$ cat src/rtl/riscv_pkg.sv
// Shared encodings for the execute stage: ALU operations, branch funct3
// values and operand-forwarding selects.
package riscv_pkg;

  // ALU operation codes carried by ALUControlE
  localparam logic [3:0] ALU_ADD   = 4'b0000;
  localparam logic [3:0] ALU_SUB   = 4'b0001;
  localparam logic [3:0] ALU_AND   = 4'b0010;
  localparam logic [3:0] ALU_OR    = 4'b0011;
  localparam logic [3:0] ALU_XOR   = 4'b0100;
  localparam logic [3:0] ALU_SLT   = 4'b0101;
  localparam logic [3:0] ALU_SLTU  = 4'b0110;
  localparam logic [3:0] ALU_SLL   = 4'b0111;
  localparam logic [3:0] ALU_SRL   = 4'b1000;
  localparam logic [3:0] ALU_SRA   = 4'b1001;
  localparam logic [3:0] ALU_PASSB = 4'b1010;

  // Conditional-branch funct3 (InstrE[14:12]); 010/011 are never taken
  localparam logic [2:0] F3_BEQ  = 3'b000;
  localparam logic [2:0] F3_BNE  = 3'b001;
  localparam logic [2:0] F3_BLT  = 3'b100;
  localparam logic [2:0] F3_BGE  = 3'b101;
  localparam logic [2:0] F3_BLTU = 3'b110;
  localparam logic [2:0] F3_BGEU = 3'b111;

  // Forwarding selects; 11 falls back to the register-file value
  localparam logic [1:0] FWD_RD      = 2'b00;
  localparam logic [1:0] FWD_RESULTW = 2'b01;
  localparam logic [1:0] FWD_ALUM    = 2'b10;

endpackage

$ cat src/rtl/execute_cycle_alu.sv
// Combinational 32-bit ALU. The comparison flags look at a_i against
// cmp_b_i (the forwarded rs2), which is independent of the immediate mux so
// branch decisions never see the immediate.
module alu
  import riscv_pkg::*;
(
  input  logic [3:0]  op_i,
  input  logic [31:0] a_i,
  input  logic [31:0] b_i,
  input  logic [31:0] cmp_b_i,
  output logic [31:0] result_o,
  output logic        zero_o,
  output logic        lt_o,
  output logic        ltu_o
);

  logic signed [31:0] a_s;
  logic signed [31:0] b_s;
  logic signed [31:0] cmp_b_s;
  logic        [4:0]  shamt;

  assign a_s     = a_i;
  assign b_s     = b_i;
  assign cmp_b_s = cmp_b_i;
  assign shamt   = b_i[4:0];

  // Arithmetic/logic result; unassigned op codes produce zero
  always_comb begin
    result_o = '0;
    case (op_i)
      ALU_ADD:   result_o = a_i + b_i;
      ALU_SUB:   result_o = a_i - b_i;
      ALU_AND:   result_o = a_i & b_i;
      ALU_OR:    result_o = a_i | b_i;
      ALU_XOR:   result_o = a_i ^ b_i;
      ALU_SLT:   result_o = {31'b0, (a_s < b_s)};
      ALU_SLTU:  result_o = {31'b0, (a_i < b_i)};
      ALU_SLL:   result_o = a_i << shamt;
      ALU_SRL:   result_o = a_i >> shamt;
      ALU_SRA:   result_o = a_s >>> shamt;
      ALU_PASSB: result_o = b_i;
      default:   result_o = '0;
    endcase
  end

  // Branch comparison flags against the forwarded rs2 value
  always_comb begin
    zero_o = (a_i == cmp_b_i);
    lt_o   = (a_s < cmp_b_s);
    ltu_o  = (a_i < cmp_b_i);
  end

endmodule

$ cat src/rtl/execute_cycle.sv
// Execute stage: forwarding, ALU, AUIPC sum, branch/jump resolution,
// misprediction detection, predictor update, E/M register and saturating
// branch/mispredict performance counters.
module execute_cycle
  import riscv_pkg::*;
#(
  parameter int CNT_W   = 32,
  parameter int PERF_EN = 1
)
(
  input  logic             clk,
  input  logic             rst,
  input  logic             ValidE,
  input  logic             RegWriteE,
  input  logic             MemWriteE,
  input  logic [1:0]       ResultSrcE,
  input  logic             BranchE,
  input  logic             JumpE,
  input  logic             JalrE,
  input  logic             LuiE,
  input  logic             ALUSrcE,
  input  logic [3:0]       ALUControlE,
  input  logic [31:0]      RD1E,
  input  logic [31:0]      RD2E,
  input  logic [31:0]      ImmExtE,
  input  logic [31:0]      PCE,
  input  logic [31:0]      PCPlus4E,
  input  logic [31:0]      InstrE,
  input  logic [4:0]       RdE,
  input  logic [1:0]       ForwardAE,
  input  logic [1:0]       ForwardBE,
  input  logic [31:0]      ResultW,
  input  logic             PredTakenE,
  input  logic [31:0]      PredTargetE,
  output logic             RegWriteM,
  output logic             MemWriteM,
  output logic             LuiM,
  output logic [1:0]       ResultSrcM,
  output logic [31:0]      ALUResultM,
  output logic [31:0]      WriteDataM,
  output logic [31:0]      PCPlus4M,
  output logic [31:0]      InstrM,
  output logic [31:0]      AuLu_ResultM,
  output logic [4:0]       RdM,
  output logic             MispredictE,
  output logic [31:0]      RedirectPCE,
  output logic             BpUpdateE,
  output logic             BpTakenE,
  output logic [31:0]      BpPCE,
  output logic [31:0]      BpTargetE,
  output logic [CNT_W-1:0] BranchCnt,
  output logic [CNT_W-1:0] MispredCnt
);

  localparam logic [CNT_W-1:0] CNT_ONE = {{(CNT_W-1){1'b0}}, 1'b1};

  // Saturating increment: an all-ones counter stays put
  function automatic logic [CNT_W-1:0] sat_inc(input logic [CNT_W-1:0] v);
    return (&v) ? v : v + CNT_ONE;
  endfunction

  // Three-way forwarding select; the unused 11 code reads the register file
  function automatic logic [31:0] fwd_sel(input logic [1:0]  sel,
                                          input logic [31:0] rd,
                                          input logic [31:0] res_w,
                                          input logic [31:0] alu_m);
    case (sel)
      FWD_RESULTW: return res_w;
      FWD_ALUM:    return alu_m;
      default:     return rd;
    endcase
  endfunction

  // E/M register state
  logic             reg_write_q;
  logic             mem_write_q;
  logic             lui_q;
  logic [1:0]       result_src_q;
  logic [31:0]      alu_result_q;
  logic [31:0]      write_data_q;
  logic [31:0]      pc_plus4_q;
  logic [31:0]      instr_q;
  logic [31:0]      aulu_q;
  logic [4:0]       rd_q;

  logic [CNT_W-1:0] branch_cnt_q;
  logic [CNT_W-1:0] branch_cnt_d;
  logic [CNT_W-1:0] mispred_cnt_q;
  logic [CNT_W-1:0] mispred_cnt_d;

  // Execute-stage combinational datapath
  logic [31:0] src_a;
  logic [31:0] fwd_b;
  logic [31:0] src_b;
  logic [31:0] alu_result;
  logic [31:0] aulu_result;
  logic [31:0] target;
  logic        flag_eq;
  logic        flag_lt;
  logic        flag_ltu;
  logic        cond;
  logic        taken;
  logic        is_ctrl;
  logic        mispredict;

  assign src_a       = fwd_sel(ForwardAE, RD1E, ResultW, alu_result_q);
  assign fwd_b       = fwd_sel(ForwardBE, RD2E, ResultW, alu_result_q);
  assign src_b       = ALUSrcE ? ImmExtE : fwd_b;
  assign aulu_result = PCE + ImmExtE;

  alu u_alu (
    .op_i     (ALUControlE),
    .a_i      (src_a),
    .b_i      (src_b),
    .cmp_b_i  (fwd_b),
    .result_o (alu_result),
    .zero_o   (flag_eq),
    .lt_o     (flag_lt),
    .ltu_o    (flag_ltu)
  );

  // Branch condition from funct3 on the forwarded operands
  always_comb begin
    cond = 1'b0;
    case (InstrE[14:12])
      F3_BEQ:  cond = flag_eq;
      F3_BNE:  cond = ~flag_eq;
      F3_BLT:  cond = flag_lt;
      F3_BGE:  cond = ~flag_lt;
      F3_BLTU: cond = flag_ltu;
      F3_BGEU: cond = ~flag_ltu;
      default: cond = 1'b0;
    endcase
  end

  // Outcome, target and misprediction; JALR clears bit 0 of rs1+imm
  always_comb begin
    taken      = ValidE & (JumpE | (BranchE & cond));
    target     = JalrE ? ((src_a + ImmExtE) & ~32'h1) : aulu_result;
    is_ctrl    = BranchE | JumpE;
    mispredict = ValidE & (is_ctrl | PredTakenE) &
                 ((taken != PredTakenE) | (taken & (PredTargetE != target)));
  end

  assign MispredictE = mispredict;
  assign RedirectPCE = taken ? target : PCPlus4E;
  assign BpUpdateE   = ValidE & is_ctrl;
  assign BpTakenE    = taken;
  assign BpPCE       = PCE;
  assign BpTargetE   = target;

  // ---- E/M pipeline boundary ----
  // Controls are squashed on bubbles; data fields load unconditionally
  always_ff @(posedge clk or posedge rst) begin
    if (rst) begin
      reg_write_q  <= 1'b0;
      mem_write_q  <= 1'b0;
      lui_q        <= 1'b0;
      result_src_q <= '0;
      alu_result_q <= '0;
      write_data_q <= '0;
      pc_plus4_q   <= '0;
      instr_q      <= '0;
      aulu_q       <= '0;
      rd_q         <= '0;
    end else begin
      reg_write_q  <= ValidE & RegWriteE;
      mem_write_q  <= ValidE & MemWriteE;
      lui_q        <= ValidE & LuiE;
      result_src_q <= ResultSrcE;
      alu_result_q <= alu_result;
      write_data_q <= fwd_b;
      pc_plus4_q   <= PCPlus4E;
      instr_q      <= InstrE;
      aulu_q       <= aulu_result;
      rd_q         <= RdE;
    end
  end

  assign RegWriteM    = reg_write_q;
  assign MemWriteM    = mem_write_q;
  assign LuiM         = lui_q;
  assign ResultSrcM   = result_src_q;
  assign ALUResultM   = alu_result_q;
  assign WriteDataM   = write_data_q;
  assign PCPlus4M     = pc_plus4_q;
  assign InstrM       = instr_q;
  assign AuLu_ResultM = aulu_q;
  assign RdM          = rd_q;

  // Next counter values; disabled counters are pinned at zero
  always_comb begin
    branch_cnt_d  = branch_cnt_q;
    mispred_cnt_d = mispred_cnt_q;
    if (PERF_EN == 0) begin
      branch_cnt_d  = '0;
      mispred_cnt_d = '0;
    end else begin
      if (BpUpdateE)  branch_cnt_d  = sat_inc(branch_cnt_q);
      if (mispredict) mispred_cnt_d = sat_inc(mispred_cnt_q);
    end
  end

  // Performance counter registers
  always_ff @(posedge clk or posedge rst) begin
    if (rst) begin
      branch_cnt_q  <= '0;
      mispred_cnt_q <= '0;
    end else begin
      branch_cnt_q  <= branch_cnt_d;
      mispred_cnt_q <= mispred_cnt_d;
    end
  end

  assign BranchCnt  = branch_cnt_q;
  assign MispredCnt = mispred_cnt_q;

endmodule

$ cat config.mk
export PLATFORM = asap7
export DESIGN_NAME = execute_cycle
export DESIGN_NICKNAME = d
export VERILOG_FILES = /design/src/rtl/riscv_pkg.sv /design/src/rtl/execute_cycle_alu.sv /design/src/rtl/execute_cycle.sv
export SDC_FILE = /design/constraint.sdc
export NUM_CORES = 1
export LEC_CHECK = 0
export ABC_AREA = 1
export BUFFER_PORTS_ARGS = -buffer_cell BUFx2_ASAP7_75t_R
export CORE_MARGIN = 0.75
export CORE_UTILIZATION = 35
export CORNER = TC
export DETAILED_ROUTE_END_ITERATION = 16
export SLEW_MARGIN = 30
export SYNTH_ARGS = -nofsm -noshare
export SYNTH_HDL_FRONTEND = slang
export SYNTH_SLANG_ARGS = --single-unit
$ cat constraint.sdc
# times in ps, capacitances in fF
create_clock -name clk -period 940 [get_ports clk]
set_input_delay 188 -clock clk [delete_from_list [all_inputs] [get_ports clk]]
set_output_delay 188 -clock clk [all_outputs]
set_load 1 [all_outputs]
$ cat asap7_excerpts/config.mk
# Some lines of asap7/config.mk
# The design's config.mk overrides what is set with ?=.
export DONT_USE_CELLS          = *x1p*_ASAP7* *xp*_ASAP7*
export DONT_USE_CELLS          += SDF* ICG*
export PLACE_DENSITY ?= 0.60
export MIN_ROUTING_LAYER       ?= M2
export MIN_CLK_ROUTING_LAYER   ?= M4
export MAX_ROUTING_LAYER       ?= M7
$ cat asap7_excerpts/tech.lef
# Some lines of asap7/lef/asap7_tech_1x_201209.lef
LAYER M1
  TYPE ROUTING ;
  DIRECTION VERTICAL ;
  PITCH 0.036 ;
  WIDTH 0.018 ;
END M1
LAYER M2
  TYPE ROUTING ;
  DIRECTION HORIZONTAL ;
  WIDTH 0.018 ;
  PITCH 0.045 0.036 ;
END M2
LAYER M3
  TYPE ROUTING ;
  DIRECTION VERTICAL ;
  PITCH 0.036 ;
  WIDTH 0.018 ;
END M3
LAYER M4
  TYPE ROUTING ;
  DIRECTION HORIZONTAL ;
  PITCH 0.048 ;
  WIDTH 0.024 ;
END M4
LAYER M5
  TYPE ROUTING ;
  DIRECTION VERTICAL ;
  PITCH 0.048 ;
  WIDTH 0.024 ;
END M5
LAYER M6
  TYPE ROUTING ;
  DIRECTION HORIZONTAL ;
  PITCH 0.064 ;
  WIDTH 0.032 ;
END M6
LAYER M7
  TYPE ROUTING ;
  DIRECTION VERTICAL ;
  PITCH 0.064 ;
  WIDTH 0.032 ;
  TYPE ROUTING ;
  DIRECTION VERTICAL ;
END M7
# Some lines of asap7/lef/asap7sc7p5t_28_R_1x_220121a.lef
SITE asap7sc7p5t
  CLASS CORE ;
  SIZE 0.054 BY 0.270 ;
END asap7sc7p5t
$ cat asap7_excerpts/setRC.tcl
# Some lines of asap7/setRC.tcl
# kohm/um and fF/um, for estimates until the routed wires are extracted.
set_layer_rc -layer M2 -resistance 4.62311E-02 -capacitance 1.84542E-01
set_layer_rc -layer M3 -resistance 3.63251E-02 -capacitance 1.53955E-01
set_layer_rc -layer M4 -resistance 2.03083E-02 -capacitance 1.89434E-01
set_layer_rc -layer M5 -resistance 1.93005E-02 -capacitance 1.71593E-01
set_layer_rc -layer M6 -resistance 1.18619E-02 -capacitance 1.76146E-01
set_layer_rc -layer M7 -resistance 1.25311E-02 -capacitance 1.47030E-01
set_wire_rc -signal -resistance 3.23151E-02 -capacitance 1.73323E-01
set_wire_rc -clock -resistance 5.13971E-02 -capacitance 1.44549E-01
$ cat asap7_excerpts/cells.lib
/* An excerpt, not the whole library; the values are those that the flow read. It holds, for a
   selection of cell families, the type with the most total area after synthesis (run 1). It also
   covers part of the worst setup path after synthesis (run 1). Some of that path's arcs have their
   delay table, in full. Where several tables fit an arc's edges, the slowest sets its delay; tables
   that set no delay on this path are left out. All files have the units and conditions of the
   first. Other cells, attributes and tables are omitted. */
/* asap7/lib/NLDM/asap7sc7p5t_AO_RVT_TT_nldm_211120.lib.gz */
library (asap7sc7p5t_AO_RVT_TT_nldm_211120) {
  delay_model : table_lookup;
  capacitive_load_unit (1,ff);
  leakage_power_unit : "1pW";
  time_unit : "1ps";
  voltage_unit : "1V";
  nom_temperature : 25;
  nom_voltage : 0.7;
  operating_conditions (PVT_0P7V_25C) {
    process : 1;
    temperature : 25;
    voltage : 0.7;
  }
  lu_table_template (delay_template_7x7_x1) {
    variable_1 : input_net_transition;
    variable_2 : total_output_net_capacitance;
  }
  cell (AOI21x1_ASAP7_75t_R) {
    area : 0.11664;
    leakage_power () {
      value : 126.959;
    }
    pin (Y) {
      direction : output;
      function : "(!A1 * !B) + (!A2 * !B)";
      timing () {
        related_pin : "A1";
        timing_sense : negative_unate;
        timing_type : combinational;
        cell_rise (delay_template_7x7_x1) {
          index_1 ("5, 10, 20, 40, 80, 160, 320");
          index_2 ("0.36, 0.72, 1.44, 2.88, 5.76, 11.52, 23.04");
          values ( \
            "8.22399, 9.76198, 12.7172, 18.4167, 29.631, 51.928, 96.4664", \
            "9.4793, 11.0027, 13.9756, 19.7324, 31.0021, 53.3398, 97.9314", \
            "11.3523, 13.1862, 16.4899, 22.2574, 33.635, 56.0495, 100.545", \
            "14.0244, 16.2676, 20.1967, 27.066, 38.7575, 61.2457, 105.968", \
            "17.652, 20.5983, 25.655, 34.1031, 48.176, 71.9546, 116.575", \
            "22.6712, 26.352, 33.1994, 44.1674, 61.6613, 90.2957, 138.16", \
            "30.0148, 35.0415, 43.6457, 58.3242, 81.2766, 117.094, 175.025" \
          );
        }
      }
    }
    pin (A1) {
      direction : input;
      capacitance : 1.11252;
    }
    pin (A2) {
      direction : input;
      capacitance : 0.963289;
    }
    pin (B) {
      direction : input;
      capacitance : 1.13437;
    }
  }
}
/* asap7/lib/NLDM/asap7sc7p5t_OA_RVT_TT_nldm_211120.lib.gz */
library (asap7sc7p5t_OA_RVT_TT_nldm_211120) {
  cell (OAI21x1_ASAP7_75t_R) {
    area : 0.11664;
    leakage_power () {
      value : 140.085;
    }
    pin (Y) {
      direction : output;
      function : "(!A1 * !A2) + (!B)";
    }
    pin (A1) {
      direction : input;
      capacitance : 1.1124;
    }
    pin (A2) {
      direction : input;
      capacitance : 0.952497;
    }
    pin (B) {
      direction : input;
      capacitance : 1.25069;
    }
  }
}
/* asap7/lib/NLDM/asap7sc7p5t_SEQ_RVT_TT_nldm_220123.lib */
library (asap7sc7p5t_SEQ_RVT_TT_nldm_220123) {
  cell (DFFASRHQNx1_ASAP7_75t_R) {
    area : 0.37908;
    leakage_power () {
      value : 288.555;
    }
    pin (QN) {
      direction : output;
      function : "IQN";
    }
    pin (CLK) {
      direction : input;
      capacitance : 0.462899;
    }
    pin (D) {
      direction : input;
      capacitance : 0.561679;
    }
    pin (RESETN) {
      direction : input;
      capacitance : 0.73979;
    }
    pin (SETN) {
      direction : input;
      capacitance : 1.07945;
    }
    ff (IQN,IQNN) {
      clear : "!SETN";
      clocked_on : "CLK";
      next_state : "!D";
      preset : "!RESETN";
    }
  }
}
/* asap7/lib/NLDM/asap7sc7p5t_SIMPLE_RVT_TT_nldm_211120.lib.gz */
library (asap7sc7p5t_SIMPLE_RVT_TT_nldm_211120) {
  lu_table_template (delay_template_7x7_x1) {
    variable_1 : input_net_transition;
    variable_2 : total_output_net_capacitance;
  }
  cell (NAND2x1_ASAP7_75t_R) {
    area : 0.08748;
    leakage_power () {
      value : 91.2355;
    }
    pin (Y) {
      direction : output;
      function : "(!A) + (!B)";
    }
    pin (A) {
      direction : input;
      capacitance : 0.990183;
    }
    pin (B) {
      direction : input;
      capacitance : 0.990331;
    }
  }
  cell (NOR2x1_ASAP7_75t_R) {
    area : 0.08748;
    leakage_power () {
      value : 82.0628;
    }
    pin (Y) {
      direction : output;
      function : "(!A * !B)";
      timing () {
        related_pin : "B";
        timing_sense : negative_unate;
        timing_type : combinational;
        cell_fall (delay_template_7x7_x1) {
          index_1 ("5, 10, 20, 40, 80, 160, 320");
          index_2 ("0.72, 1.44, 2.88, 5.76, 11.52, 23.04, 46.08");
          values ( \
            "7.43746, 9.9339, 14.7059, 24.0768, 42.7838, 80.1094, 154.764", \
            "9.06089, 11.5417, 16.4448, 25.7787, 44.5342, 81.8424, 156.466", \
            "11.6821, 14.8341, 19.867, 29.299, 48.0189, 85.2409, 159.968", \
            "15.2783, 19.5744, 26.2043, 36.3938, 55.0684, 92.5107, 166.811", \
            "20.1884, 25.9605, 35.1044, 48.7026, 69.7167, 107.044, 181.205", \
            "26.9752, 34.8514, 47.2917, 66.0905, 94.0984, 135.964, 210.14", \
            "36.3657, 47.0843, 63.6853, 89.4632, 127.108, 184.665, 268.804" \
          );
        }
      }
    }
    pin (A) {
      direction : input;
      capacitance : 1.00136;
    }
    pin (B) {
      direction : input;
      capacitance : 1.01718;
    }
  }
  cell (XOR2x2_ASAP7_75t_R) {
    area : 0.16038;
    pin (Y) {
      direction : output;
      function : "(A * !B) + (!A * B)";
      timing () {
        related_pin : "A";
        timing_sense : negative_unate;
        timing_type : combinational;
        when : "B";
        cell_rise (delay_template_7x7_x1) {
          index_1 ("5, 10, 20, 40, 80, 160, 320");
          index_2 ("1.44, 2.88, 5.76, 11.52, 23.04, 46.08, 92.16");
          values ( \
            "32.1664, 35.9781, 42.4961, 54.3811, 77.389, 123.055, 214.219", \
            "33.7981, 37.603, 44.1245, 56.008, 79.0165, 124.686, 215.851", \
            "37.0541, 40.8184, 47.3287, 59.2474, 82.2672, 127.932, 219.091", \
            "42.2355, 46.0374, 52.5525, 64.4496, 87.4534, 133.127, 224.293", \
            "49.7168, 53.4988, 60.0022, 71.8853, 94.9062, 140.581, 231.742", \
            "60.4818, 64.2792, 70.7983, 82.6947, 105.759, 151.316, 242.581", \
            "75.8531, 79.6903, 86.2592, 98.2232, 121.258, 166.924, 257.978" \
          );
        }
      }
    }
    pin (A) {
      direction : input;
      capacitance : 0.920837;
    }
    pin (B) {
      direction : input;
      capacitance : 0.972031;
    }
  }
}
* The excerpt's cells in the synthesized netlist (run 1) *
instances and area
  library cell                   count  area (µm²)
  DFFASRHQNx1                    234    88.705
  NAND2x1                        540    47.239
  NOR2x1                         503    44.002
  AOI21x1                        365    42.574
  OAI21x1                        318    37.092
  XOR2x2                         174    27.906
  types not in the excerpt (39)  2350   198.638
  all cells                      4484   486.156

* Slew, load and delay along the worst setup path after synthesis (run 1) *
OpenSTA, ideal clock, no wires.

launch
  kind = input to output
  arrival at the input port = 188.0 ps

arcs
  library cell  timing arc  edges       slew at the input (ps)  load (fF)  arc delay (ps)  output arrival (ps)
  BUFx6f        A->Y        fall->fall  0.0                     9.11       18.5            206.5
  XOR2x2        B->Y        fall->rise  15.0                    5.70       46.2            252.6
  BUFx12f       A->Y        rise->rise  30.6                    19.77      28.6            281.3
  BUFx12f       A->Y        rise->rise  21.0                    19.08      26.0            307.3
  NOR2x2        B->Y        rise->fall  20.2                    3.95       16.9            324.1
  NOR2x1        A->Y        fall->rise  20.3                    2.07       19.3            343.4
  INVx1         A->Y        rise->fall  26.9                    10.50      45.6            389.0
  FAx1          CI->CON     fall->rise  72.6                    2.31       52.5            441.6
  INVx1         A->Y        rise->fall  70.8                    1.25       20.8            462.3
  OAI21x1       B->Y        fall->rise  23.6                    0.96       11.5            473.8
  AOI21x1       A2->Y       rise->fall  18.8                    4.53       22.1            495.9
  AOI21x1       A2->Y       fall->rise  33.7                    2.81       26.0            521.9
  OAI21x1       A2->Y       rise->fall  34.1                    2.90       20.8            542.7
  XOR2x2        A->Y        fall->rise  28.6                    0.57       37.0            579.7
  AO21x1        A2->Y       rise->rise  9.3                     0.53       17.3            597.0
  BUFx2         A->Y        rise->rise  10.2                    3.26       23.1            620.1
  XNOR2x2       B->Y        rise->fall  18.3                    0.95       36.6            656.6
  NAND2x1       A->Y        fall->rise  10.4                    1.02       13.5            670.1
  NOR2x1        B->Y        rise->fall  16.1                    0.99       11.7            681.9
  NAND2x1       B->Y        fall->rise  15.1                    0.96       12.8            694.7
  NOR2x1        A->Y        rise->fall  16.1                    1.11       13.9            708.6
  AOI21x1       A1->Y       fall->rise  14.8                    1.26       14.4            723.0
  BUFx3         A->Y        rise->rise  22.0                    12.63      36.8            759.8

at the end point
  arrival time = 759.8 ps
  data required time = 752.0 ps
  slack = -7.8 ps

==> results of run 1 <==
## area by class of cell
type | count | area, um2 | share of cell area (%)
multi-input cells | 3250 | 346 | 62.1
flip-flops and latches | 234 | 88.7 | 15.9
repair buffers | 750 | 59.0 | 10.6
inverters | 818 | 36.5 | 6.54
tie cells | 234 | 10.2 | 1.84
well taps | 343 | 10.0 | 1.79
clock buffers | 22 | 5.88 | 1.05
clock inverters | 5 | 1.22 | 0.220
## what timing repair did
action                                  4_1_cts  5_1_grt
endpoints found under the setup margin        0       17
gates resized for setup                       0        1
setup buffers                                 0        2
## cell families (layout without fill, tap and decap cells)
logic type	count (synthesis)	in the layout
and+or+nand+nor	1770	1770
AOI/OAI and AO/OA	1276	1276
buffers and inverters	999	1595
DFF	234	234
xor gates and xnor gates	191	191
adders and majority gates	13	13
other	1	234
## sequential cells by signal, summed over array words and instances (netlist names), 2 cells and up
register      count
ALUResultM       32
AuLu_ResultM     32
BranchCnt        32
InstrM           32
MispredCnt       32
PCPlus4M         32
RdM               5
ResultSrcM        2
WriteDataM       32
## per-layer routing
layer  vias up  share of wire (%)
M5          10                4.0
M4         430                 12
M3        2838                 50
M7           -                  0
M2       23500                 34
M1       15700                  -
M6           0               0.12
## worst register-to-register path, stage by stage, from the launching register on
cell	delay, ps
DFFASRHQNx1	77
NOR2x1	28
AND3x1	38
AND3x1	42
AND3x1	34
AND2x2	24
NAND2x1	13
NOR2x1	18
NAND2x1	17
NOR2x1	17
NAND2x1	16
NOR2x1	18
NAND2x1	17
NOR2x1	26
AND3x1	46
NAND2x1	32
NOR2x2	17
INVx1	75
BUFx3	64
AND2x2	29
NAND2x1	13
NOR2x1	13
NOR2x1	14
## synth_stat cells (all sizes together) (38+ instances only)
| cell type | n | area [um2] |
|---|---|---|
| NAND2 | 567 | 51.2 |
| AND3 | 74 | 6.47 |
| NAND3 | 101 | 16.2 |
| BUF | 181 | 14.9 |
| NOR2 | 563 | 52.8 |
| OR3 | 38 | 3.32 |
| XOR2 | 175 | 28.1 |
| DFFASRHQN | 234 | 88.7 |
| NOR3 | 64 | 10.3 |
| INV | 818 | 36.3 |
| AO21 | 355 | 31.1 |
| OAI21 | 318 | 37.1 |
| AO221 | 47 | 6.85 |
| AND2 | 328 | 28.7 |
| AOI21 | 365 | 42.6 |
| OA21 | 94 | 9.59 |
## where the power goes
part           switching [mW]  internal [mW]  total, mW
registers              0.0151          0.268      0.283
clock network           0.120          0.135      0.255
logic                   0.611          0.391       1.00
total                   0.746          0.794       1.54
## per-stage QoR
step,cells,hold WS [ps],power [mW]
CTS,5650,57.5,1.54
finish,5656,57.7,1.54
global placement,5623,57.8,1.28
detailed placement,5623,58.0,1.28
global route,5656,59.4,1.59
floorplan,4717,56.1,1.06
## how the worst min path moves through the flow
stage / slack (ps) / from / endpoint / cells after the start
global placement: 58 / BranchCnt[27]$_DFFE_PP0P_ / BranchCnt[27]$_DFFE_PP0P_ / 1
CTS: 58 / BranchCnt[27]$_DFFE_PP0P_ / BranchCnt[27]$_DFFE_PP0P_ / 1
global route: 59 / BranchCnt[27]$_DFFE_PP0P_ / BranchCnt[27]$_DFFE_PP0P_ / 1
detailed placement: 58 / BranchCnt[27]$_DFFE_PP0P_ / BranchCnt[27]$_DFFE_PP0P_ / 1
floorplan: 56 / BranchCnt[10]$_DFFE_PP0P_ / BranchCnt[10]$_DFFE_PP0P_ / 1
finish: 58 / BranchCnt[27]$_DFFE_PP0P_ / BranchCnt[27]$_DFFE_PP0P_ / 1
==> impl_metrics.csv, run 1 <==
group,metric,value,unit
run_status,status,"finished, final reports clean",
clock_tree,clk_path_buf_depth,3,
worst_setup_path,worstPathCellList,"BUFx2 -> XOR2x2 -> BUFx6f -> NOR2x1 -> NOR2x2 -> INVx2 -> XOR2x2 -> NAND2x1 -> INVx1 -> NAND2x1 -> NOR2x1 -> NAND2x1 -> NOR2x1 -> AND2x2 -> OAI21x1 -> AOI21x1 -> AOI21x1 -> BUFx6f -> INVx2 -> BUFx3 -> AO21x1 -> BUFx2",
worst_setup_path,path_depth,22,
logic_synthesis,synth-compound-area-share,29.1,%
logic_synthesis,ys_ff_latch,234,
logic_synthesis,avgSynthCellArea,0.108,um2
worst_setup_path,cp_data_required_time,752,ps
global_routing,m4_usage,4.09,%
timing,final_max_slew_viol_count,0,
timing,finalHoldViolCount,0,
global_routing,grtUsagem2,28.0,%
floorplanning,rows,137,
worst_setup_path,crit_type,"in -> out",
floorplanning,die-area,0.00150,mm2
global_routing,first_global_vias,37100,
cells_and_area,finalNetCount,5590,
floorplanning,fp.dieH,38.8,um
worst_setup_path,crit_path_end_kind,"primary output",
route,dr.pass1.iters,4,
worst_setup_path,cpLargestDelayFamily,"buffers and inverters",
clock_tree,numCtsBuffers,16,
route,wl_m3,8590,um
cells_and_area,antenna_cells,0,
cells_and_area,drive_gt1_share,29.3,%
floorplanning,die_w,38.8,um
timing,max_freq,1080,MHz
clock_tree,cts.sinks,234,
worst_setup_path,crit_path_start_kind,"input pin",
cells_and_area,nFillCells,7379,
global_routing,use_m3,28.2,%
logic_synthesis,synth_comb_area_leader,"simple AND/OR/NAND/NOR gates",
route,routedWlPerCell,3.03,um
logic_synthesis,synthFlopType,"DFFASRHQNx1",
placed_design,placed_area,549,um2
cells_and_area,fin_util,40.5,%
route,via_per_inst,7.50,
worst_setup_path,reg2reg_to,"MispredCnt[13]$_DFFE_PP0P_",
worst_setup_path,worstRegToRegCells,22,
pwr,cellPowerDensity,2760,mW/mm2
route,drtAntennaViolNets,0,
worst_setup_path,critPathBufInv,8,
timing,finalWorstSetupSlack,17.5,ps
logic_synthesis,synthAdderAreaFrac,0.411,%
worst_setup_path,crit_arrival,735,ps
clock_tree,clk_latency,93,ps
global_routing,track_usage,13.1,%
cells_and_area,most-common-layout-cells,"779 x INVx1, 615 x BUFx2, 540 x NAND2x1",
clock_tree,cts_hold_buffers,0,
logic_synthesis,synth-xor-area-share,6.30,%
floorplanning,coreArea,0.00138,mm2
timing,fin_crit,923,ps
clock_tree,clkTransAtPathRegs,16,ps
floorplanning,start_util,35.3,%
placed_design,pre_cts_ws,8.36,ps
timing,rsz0062_at_grt,"no",
clock_tree,cts_max_level,1,
placed_design,gp_congestion,0.653,
worst_setup_path,critPathSlowestCell,"XOR2x2",
logic_synthesis,ys_types,45,
cells_and_area,design_area,558,um2
timing,tightest_slew,209,ps
worst_setup_path,rrSetupSlack,230,ps
logic_synthesis,yosysWarningCount,1,
timing,skew,12.0,ps
global_routing,top_usage_layer,"M3",
clock_tree,cts_tree,"built",
flow_run,maxCapViolCount,0,
timing,relSlewSlack,34.5,%
route,finalWirelength,17100,um
global_routing,overflow,0,
floorplanning,floorplan.io_pins,615,
pwr,total_leakage_power,416,nW
min_path,hold_path.class,"reg -> reg",
pwr,vdd_ir_drop_max,2.32,mV
route,drcViolationCount,0,
logic_synthesis,netlist_area,486,um2
route,vias,42400,
logic_synthesis,synth-simple-area-share,35.4,%
logic_synthesis,async_flop_share,100,%
worst_setup_path,critPathMaxFanout,12,
logic_synthesis,syn_inst,4484,
route,drt-m2-wl,5800,um
route,wl_m4,2020,um
worst_setup_path,r2r_start,"MispredCnt[0]$_DFFE_PP0P_",
placed_design,portBuffers,614,
timing,finalCritPeriodShare,98.1,%
logic_synthesis,ys_seq_area_share,18.2,%
clock_tree,root_buffer,"BUFx8",
worst_setup_path,worstSetupEndpoint,"RedirectPCE[1]",
cells_and_area,final_common_cell,"INVx1",
worst_setup_path,max_stage_delay,59,ps
timing,timing.setup.tns,0,ps
timing,setup_viol,0,
global_routing,grt_max_degree,131,
global_routing,grt_pass1_wl,23900,um
cells_and_area,syn_to_final_growth,14.7,%
worst_setup_path,critPathLaunch,"ForwardAE[0]",
route,drt_iter0_drc,776,
placed_design,place_hpwl,14900,um
Power figures use the tool's default switching activity.
==> inputs of run 2 (changes only) <==
--- a/config.mk
+++ b/config.mk
@@ -11,6 +11,8 @@
 export CORE_UTILIZATION = 35
 export CORNER = TC
 export DETAILED_ROUTE_END_ITERATION = 16
+export REMOVE_ABC_BUFFERS = 1
+export SETUP_SLACK_MARGIN = 2.0
 export SLEW_MARGIN = 30
 export SYNTH_ARGS = -nofsm -noshare
 export SYNTH_HDL_FRONTEND = slang
==> run 2 against run 1 <==
Against the previous run:
- flip-flop and latch count is the same
- first-iteration DRC count shrank 0.64%
- design area grew 1.2%
- final cell count grew 1.1%
- largest cell class unchanged
- largest power group unchanged
- highest routed layer is now M7
==> impl_metrics.csv, run 2 (synthesized netlist as in run 1, its figures left out) <==
group,metric,value,unit
worst_setup_path,cp_data_required_time,752,ps
pwr,sequentialPowerShare,17.9,%
clock_tree,cts_tree,"built",
global_routing,first_global_vias,37400,
timing,fin_crit,922,ps
run_status,status,"finished, final reports clean",
cells_and_area,finalNetCount,5651,
worst_setup_path,worstRegToRegCells,21,
route,drt_iter0_drc,771,
timing,tightest_slew,213,ps
pwr,p_clk_share,16.8,%
worst_setup_path,crit_type,"in -> out",
clock_tree,cts_hold_buffers,0,
placed_design,portBuffers,614,
placed_design,placed_area,553,um2
clock_tree,clk_latency,97,ps
timing,finalHoldViolCount,0,
worst_setup_path,reg2reg_to,"MispredCnt[29]$_DFFE_PP0P_",
worst_setup_path,r2r_start,"MispredCnt[0]$_DFFE_PP0P_",
clock_tree,cts.sinks,234,
pwr,intPower,0.803,mW
placed_design,gp_congestion,0.674,
pwr,p_total,1.57,mW
route,dr.pass1.iters,4,
min_path,hold_path.class,"reg -> reg",
timing,final_max_slew_viol_count,0,
timing,relSlewSlack,33.3,%
cells_and_area,most-common-layout-cells,"779 x INVx1, 611 x BUFx2, 532 x NAND2x1",
clock_tree,clkTransAtPathRegs,16,ps
worst_setup_path,rrSetupSlack,266,ps
global_routing,grt_pass1_wl,24300,um
route,finalWirelength,17500,um
pwr,combinationalPowerShare,65.3,%
cells_and_area,drive_gt1_share,30.4,%
global_routing,grt_max_degree,64,
cells_and_area,nFillCells,7444,
global_routing,overflow,0,
cells_and_area,syn_to_final_growth,16.1,%
floorplanning,die_w,38.8,um
worst_setup_path,critPathMaxFanout,5,
route,via_per_inst,7.49,
timing,setup_viol,0,
clock_tree,root_buffer,"BUFx8",
cells_and_area,fin_util,41.0,%
pwr,swShare,48.9,%
cells_and_area,final_common_cell,"INVx1",
pwr,total_leakage_power,424,nW
floorplanning,fp.dieH,38.8,um
route,drcViolationCount,0,
worst_setup_path,crit_arrival,734,ps
placed_design,place_hpwl,15200,um
clock_tree,cts_max_level,1,
worst_setup_path,worstSetupEndpoint,"MispredictE",
pwr,vdd_ir_drop_max,2.08,mV
cells_and_area,antenna_cells,0,
timing,rsz0062_at_grt,"yes",
floorplanning,floorplan.io_pins,615,
route,vias,42800,
timing,max_freq,1090,MHz
global_routing,track_usage,13.4,%
route,drtAntennaViolNets,0,
timing,skew,8.59,ps
route,routedWlPerCell,3.06,um
worst_setup_path,crit_path_start_kind,"input pin",
worst_setup_path,critPathLaunch,"ForwardAE[1]",
pwr,cellPowerDensity,2790,mW/mm2
floorplanning,rows,137,
floorplanning,coreArea,0.00138,mm2
timing,finalCritPeriodShare,98.0,%
flow_run,maxCapViolCount,0,
cells_and_area,design_area,565,um2
floorplanning,die-area,0.00150,mm2
clock_tree,numCtsBuffers,17,
clock_tree,clk_path_buf_depth,3,
floorplanning,start_util,35.3,%
pwr,p_switching,0.770,mW
worst_setup_path,crit_path_end_kind,"primary output",
[run 2: cell count changes in the layout (fill, tap and decap cells not counted), sizes merged]
cell	change
BUF	+57
INV	+4
CKINVDC	+2
[run 2: worst max-delay path: stages]
cell and delay (ps):
BUFx3 24, INVx6 14, BUFx6f 22, NAND2x1 15, BUFx6f 23, OAI22x1 24, NOR2x1 23, INVx2 17
FAx1 24, INVx1 19, OAI21x1 15, AOI21x1 29, NAND2x1 22, NAND2x1 24, BUFx3 28, NAND2x1 17
NAND3x1 19, AOI21x1 21, OAI21x1 22, NAND2x1 13, NAND2x1 13, NOR2x1 17, NAND3x1 17, NOR2x1 14
AOI21x1 26, BUFx3 26
[run 2: repair_timing]
action                                  CTS  global route
setup buffers                             0            20
resized for setup                         0            28
gates cloned                              0             0
pin swaps                                 1            19
endpoints found under the setup margin    1            28
[run 2: area by class of cell]
cell class                 count  area (um2)  share of cell area, %
tie                          234        10.2                   1.81
tap                          343        10.0                   1.77
multi-input combinational   3250         347                   61.5
clock buffer                  19        5.42                  0.961
clock inverter                11        2.43                  0.431
timing repair buffer         810        64.3                   11.4
sequential                   234        88.7                   15.7
inverter                     818        36.5                   6.46
[run 2: metal layers]
layer	global-route usage, %	vias to the layer above	wire (um)
M1	-	15800	-
M2	28.3	23500	5880
M3	27.9	3085	8510
M4	6.13	465	2390
M5	3.24	10	726
M6	0	2	13
M7	0	-	3
[run 2: worst min path at each step]
stage,start,to,cells past startpoint
6_report,BranchCnt[27]$_DFFE_PP0P_,BranchCnt[27]$_DFFE_PP0P_,1
4_1_cts,BranchCnt[27]$_DFFE_PP0P_,BranchCnt[27]$_DFFE_PP0P_,1
3_5_place_dp,BranchCnt[27]$_DFFE_PP0P_,BranchCnt[27]$_DFFE_PP0P_,1
3_3_place_gp,BranchCnt[27]$_DFFE_PP0P_,BranchCnt[27]$_DFFE_PP0P_,1
2_1_floorplan,BranchCnt[10]$_DFFE_PP0P_,BranchCnt[10]$_DFFE_PP0P_,1
5_1_grt,BranchCnt[10]$_DFFE_PP0P_,BranchCnt[10]$_DFFE_PP0P_,1
[run 2: through the flow]
step                setup TNS, ps  cells  hold WS (ps)  setup WS [ps]
floorplan                  -25032   4536          56.1           -395
global placement                0   5668          57.7           4.06
detailed placement              0   5668          58.0           1.85
CTS                             0   5698          57.5           2.19
global route                -3.61   5719          58.7          -3.61
finish                          0   5719          56.9           18.3
[run 2: power by group through the flow]
stage	registers, mW	clock network (mW)	logic, mW
floorplan	0.288	0	0.756
CTS	0.282	0.269	1.01
global route	0.284	0.279	1.06
finish	0.282	0.264	1.03
detailed placement	0.288	0	1.01
global placement	0.287	0	1.00
==> inputs of run 3 (changes only) <==
==> constraint.sdc (replaced) <==
# times in ps, capacitances in fF
create_clock -name clk -period 940 [get_ports clk]
set_input_delay 141 -clock clk [delete_from_list [all_inputs] [get_ports clk]]
set_output_delay 141 -clock clk [all_outputs]
set_load 1 [all_outputs]
==> run 3 against run 2 <==
Against the previous run:
- sequential share of layout area grew 0.36 points
- clock skew grew 0.94 ps
- final cell count shrank 2.3%
- clock-buffer cell count is 3 higher
- register-to-register slack worse by 56 ps
- setup slack improved by 25 ps
- sequential power barely moved
- clock power down 2%
- design area shrank 2.2%
- critical path depth decreased by 6
- via count is 1.6% lower
- first-iteration DRC count increased by 1.0%
==> impl_metrics.csv, run 3 (synthesized netlist as in run 1, its figures left out) <==
group,metric,value,unit
route,vias,42200,
pwr,combinationalPowerShare,64.7,%
flow_run,maxCapViolCount,0,
clock_tree,clk_latency,96,ps
timing,final_max_slew_viol_count,0,
pwr,p_total,1.53,mW
worst_setup_path,crit_path_end_kind,"primary output",
timing,finalHoldViolCount,0,
timing,finalWorstSetupSlack,43.7,ps
floorplanning,fp.dieH,38.8,um
pwr,cellPowerDensity,2770,mW/mm2
pwr,p_clk_share,16.9,%
timing,tightest_slew,208,ps
route,routedWlPerCell,3.10,um
clock_tree,cts_tree,"built",
cells_and_area,fin_util,40.0,%
placed_design,place_hpwl,15100,um
pwr,total_leakage_power,408,nW
timing,finalCritPeriodShare,95.3,%
cells_and_area,nFillCells,7559,
worst_setup_path,critPathSlowestCell,"XOR2x2",
clock_tree,cts_setup_buffers,0,
pwr,swShare,49.1,%
floorplanning,rows,137,
worst_setup_path,critPathBufInv,6,
worst_setup_path,max_stage_delay,68,ps
global_routing,track_usage,13.3,%
floorplanning,start_util,35.3,%
cells_and_area,syn_to_final_growth,13.5,%
pwr,sequentialPowerShare,18.5,%
timing,fin_crit,896,ps
global_routing,first_global_vias,37000,
pwr,p_switching,0.752,mW
clock_tree,cts_max_level,1,
pwr,intPower,0.779,mW
min_path,hold_path_depth,1,
route,dr.pass1.iters,5,
clock_tree,ctsResizeCount,0,
global_routing,grt_max_degree,92,
route,drt_iter0_drc,779,
floorplanning,die_w,38.8,um
worst_setup_path,worstPathCellList,"BUFx2 -> XOR2x2 -> BUFx6f -> NOR2x1 -> NOR2x2 -> INVx2 -> XOR2x2 -> NAND2x1 -> INVx1 -> NAND2x1 -> NOR2x1 -> NAND2x1 -> NOR2x1 -> AND2x2 -> OAI21x1 -> AOI21x1 -> AOI21x1 -> INVx2 -> AO21x1 -> BUFx2",
route,via_per_inst,7.54,
placed_design,pre_cts_ws,47.8,ps
floorplanning,coreArea,0.00138,mm2
worst_setup_path,path_depth,20,
timing,relSlewSlack,35.1,%
cells_and_area,layout.area.seq,88.7,um2
clock_tree,clk_path_buf_depth,3,
run_status,status,"finished, final reports clean",
clock_tree,clkTransAtPathRegs,17,ps
global_routing,grt_pass1_wl,24100,um
worst_setup_path,crit_path_start_kind,"input pin",
global_routing,overflow,0,
placed_design,portBuffers,614,
cells_and_area,drive_gt1_share,28.4,%
worst_setup_path,crit_arrival,755,ps
worst_setup_path,cpLargestDelayFamily,"buffers and inverters",
timing,max_freq,1120,MHz
route,drtAntennaViolNets,0,
clock_tree,cts.sinks,234,
cells_and_area,finalNetCount,5523,
timing,setup_viol,0,
placed_design,gp_congestion,0.710,
clock_tree,cts_hold_buffers,0,
timing,rsz0062_at_grt,"no",
floorplanning,die-area,0.00150,mm2
clock_tree,numCtsBuffers,17,
worst_setup_path,worstRegToRegCells,22,
worst_setup_path,crit_type,"in -> out",
cells_and_area,final_common_cell,"INVx1",
route,drcViolationCount,0,
cells_and_area,antenna_cells,0,
floorplanning,floorplan.io_pins,615,
min_path,hold_path.class,"in -> reg",
clock_tree,root_buffer,"BUFx8",
timing,skew,9.53,ps
worst_setup_path,critPathMaxFanout,33,
worst_setup_path,cp_data_required_time,799,ps
cells_and_area,multiInputGateArea,346,um2
pwr,vdd_ir_drop_max,1.80,mV
route,finalWirelength,17300,um
cells_and_area,most-common-layout-cells,"781 x INVx1, 616 x BUFx2, 540 x NAND2x1",
==> run 3: cell count changes in the layout (fill, tap and decap cells not counted), sizes merged <==
cell     before  now
INV         824  821
CKINVDC       5    4
BUF         829  704
==> run 3: final cells by class <==
cell class / instances / area share [%]
tie cells: 234 / 1.85
flip-flops and latches: 234 / 16.1
inverters: 818 / 6.60
clock buffers: 22 / 1.04
repair buffers: 682 / 9.60
clock inverters: 7 / 0.309
well taps: 343 / 1.81
multi-input cells: 3250 / 62.7
==> run 3: per-layer routing <==
layer  wire, um  up-vias  global-route usage (%)
M6           18        2                  0.0123
M3         8130     3138                    26.6
M7            7        -                  0.0512
M5          936       24                    4.20
M2         5790    22900                    27.8
M4         2420      565                    6.55
M1            -    15500                       -
==> run 3: metrics by stage <==
| stage | area (um2) | cells | TNS (ps) | hold WS [ps] |
|---|---|---|---|---|
| finish | 552 | 5590 | 0 | 46.1 |
| global route | 552 | 5590 | 0 | 39.5 |
| CTS | 551 | 5586 | 0 | 36.9 |
| detailed placement | 543 | 5557 | 0 | 58.3 |
| global placement | 542 | 5552 | 0 | 57.8 |
| floorplan | 481 | 4536 | -18828 | 56.1 |
==> run 3: worst paths after layout <==
check	start	end	slack, ps
worst max register to register	ALUResultM[22]$_DFF_PP0_	MispredCnt[16]$_DFFE_PP0P_	209
worst min register to register	BranchCnt[27]$_DFFE_PP0P_	BranchCnt[27]$_DFFE_PP0P_	58
worst min-delay path	InstrE[27]	InstrM[27]$_DFF_PP0_	46
min in group asynchronous	rst	ResultSrcM[0]$_DFF_PP0_	56
max in group asynchronous	rst	ALUResultM[17]$_DFF_PP0_	642
worst max-delay path	ForwardAE[1]	RedirectPCE[5]	44
==> run 3: power by group through the flow <==
stage | Clock, mW | Sequential, mW | Combinational (mW)
floorplan | 0 | 0.288 | 0.756
global placement | 0 | 0.288 | 0.976
detailed placement | 0 | 0.288 | 0.980
CTS | 0.263 | 0.283 | 0.983
global route | 0.273 | 0.284 | 1.03
finish | 0.258 | 0.283 | 0.990
==> run 3: worst register-to-register path: stages, from the launching register on <==
cell and delay [ps]:
DFFASRHQNx1 55, INVx1 49, NAND3x1 36, NAND2x1 38
NOR2x2 32, XOR2x2 51, NOR2x1 27, NAND2x1 31
NOR2x1 18, INVx1 20, NOR2x1 16, NAND2x1 32
NAND3x1 20, AOI21x1 23, OAI21x1 19, NAND2x1 15
NOR2x1 18, NAND3x1 23, NOR2x1 16, AOI21x1 27
BUFx3 75, NAND3x1 51, NAND2x2 16
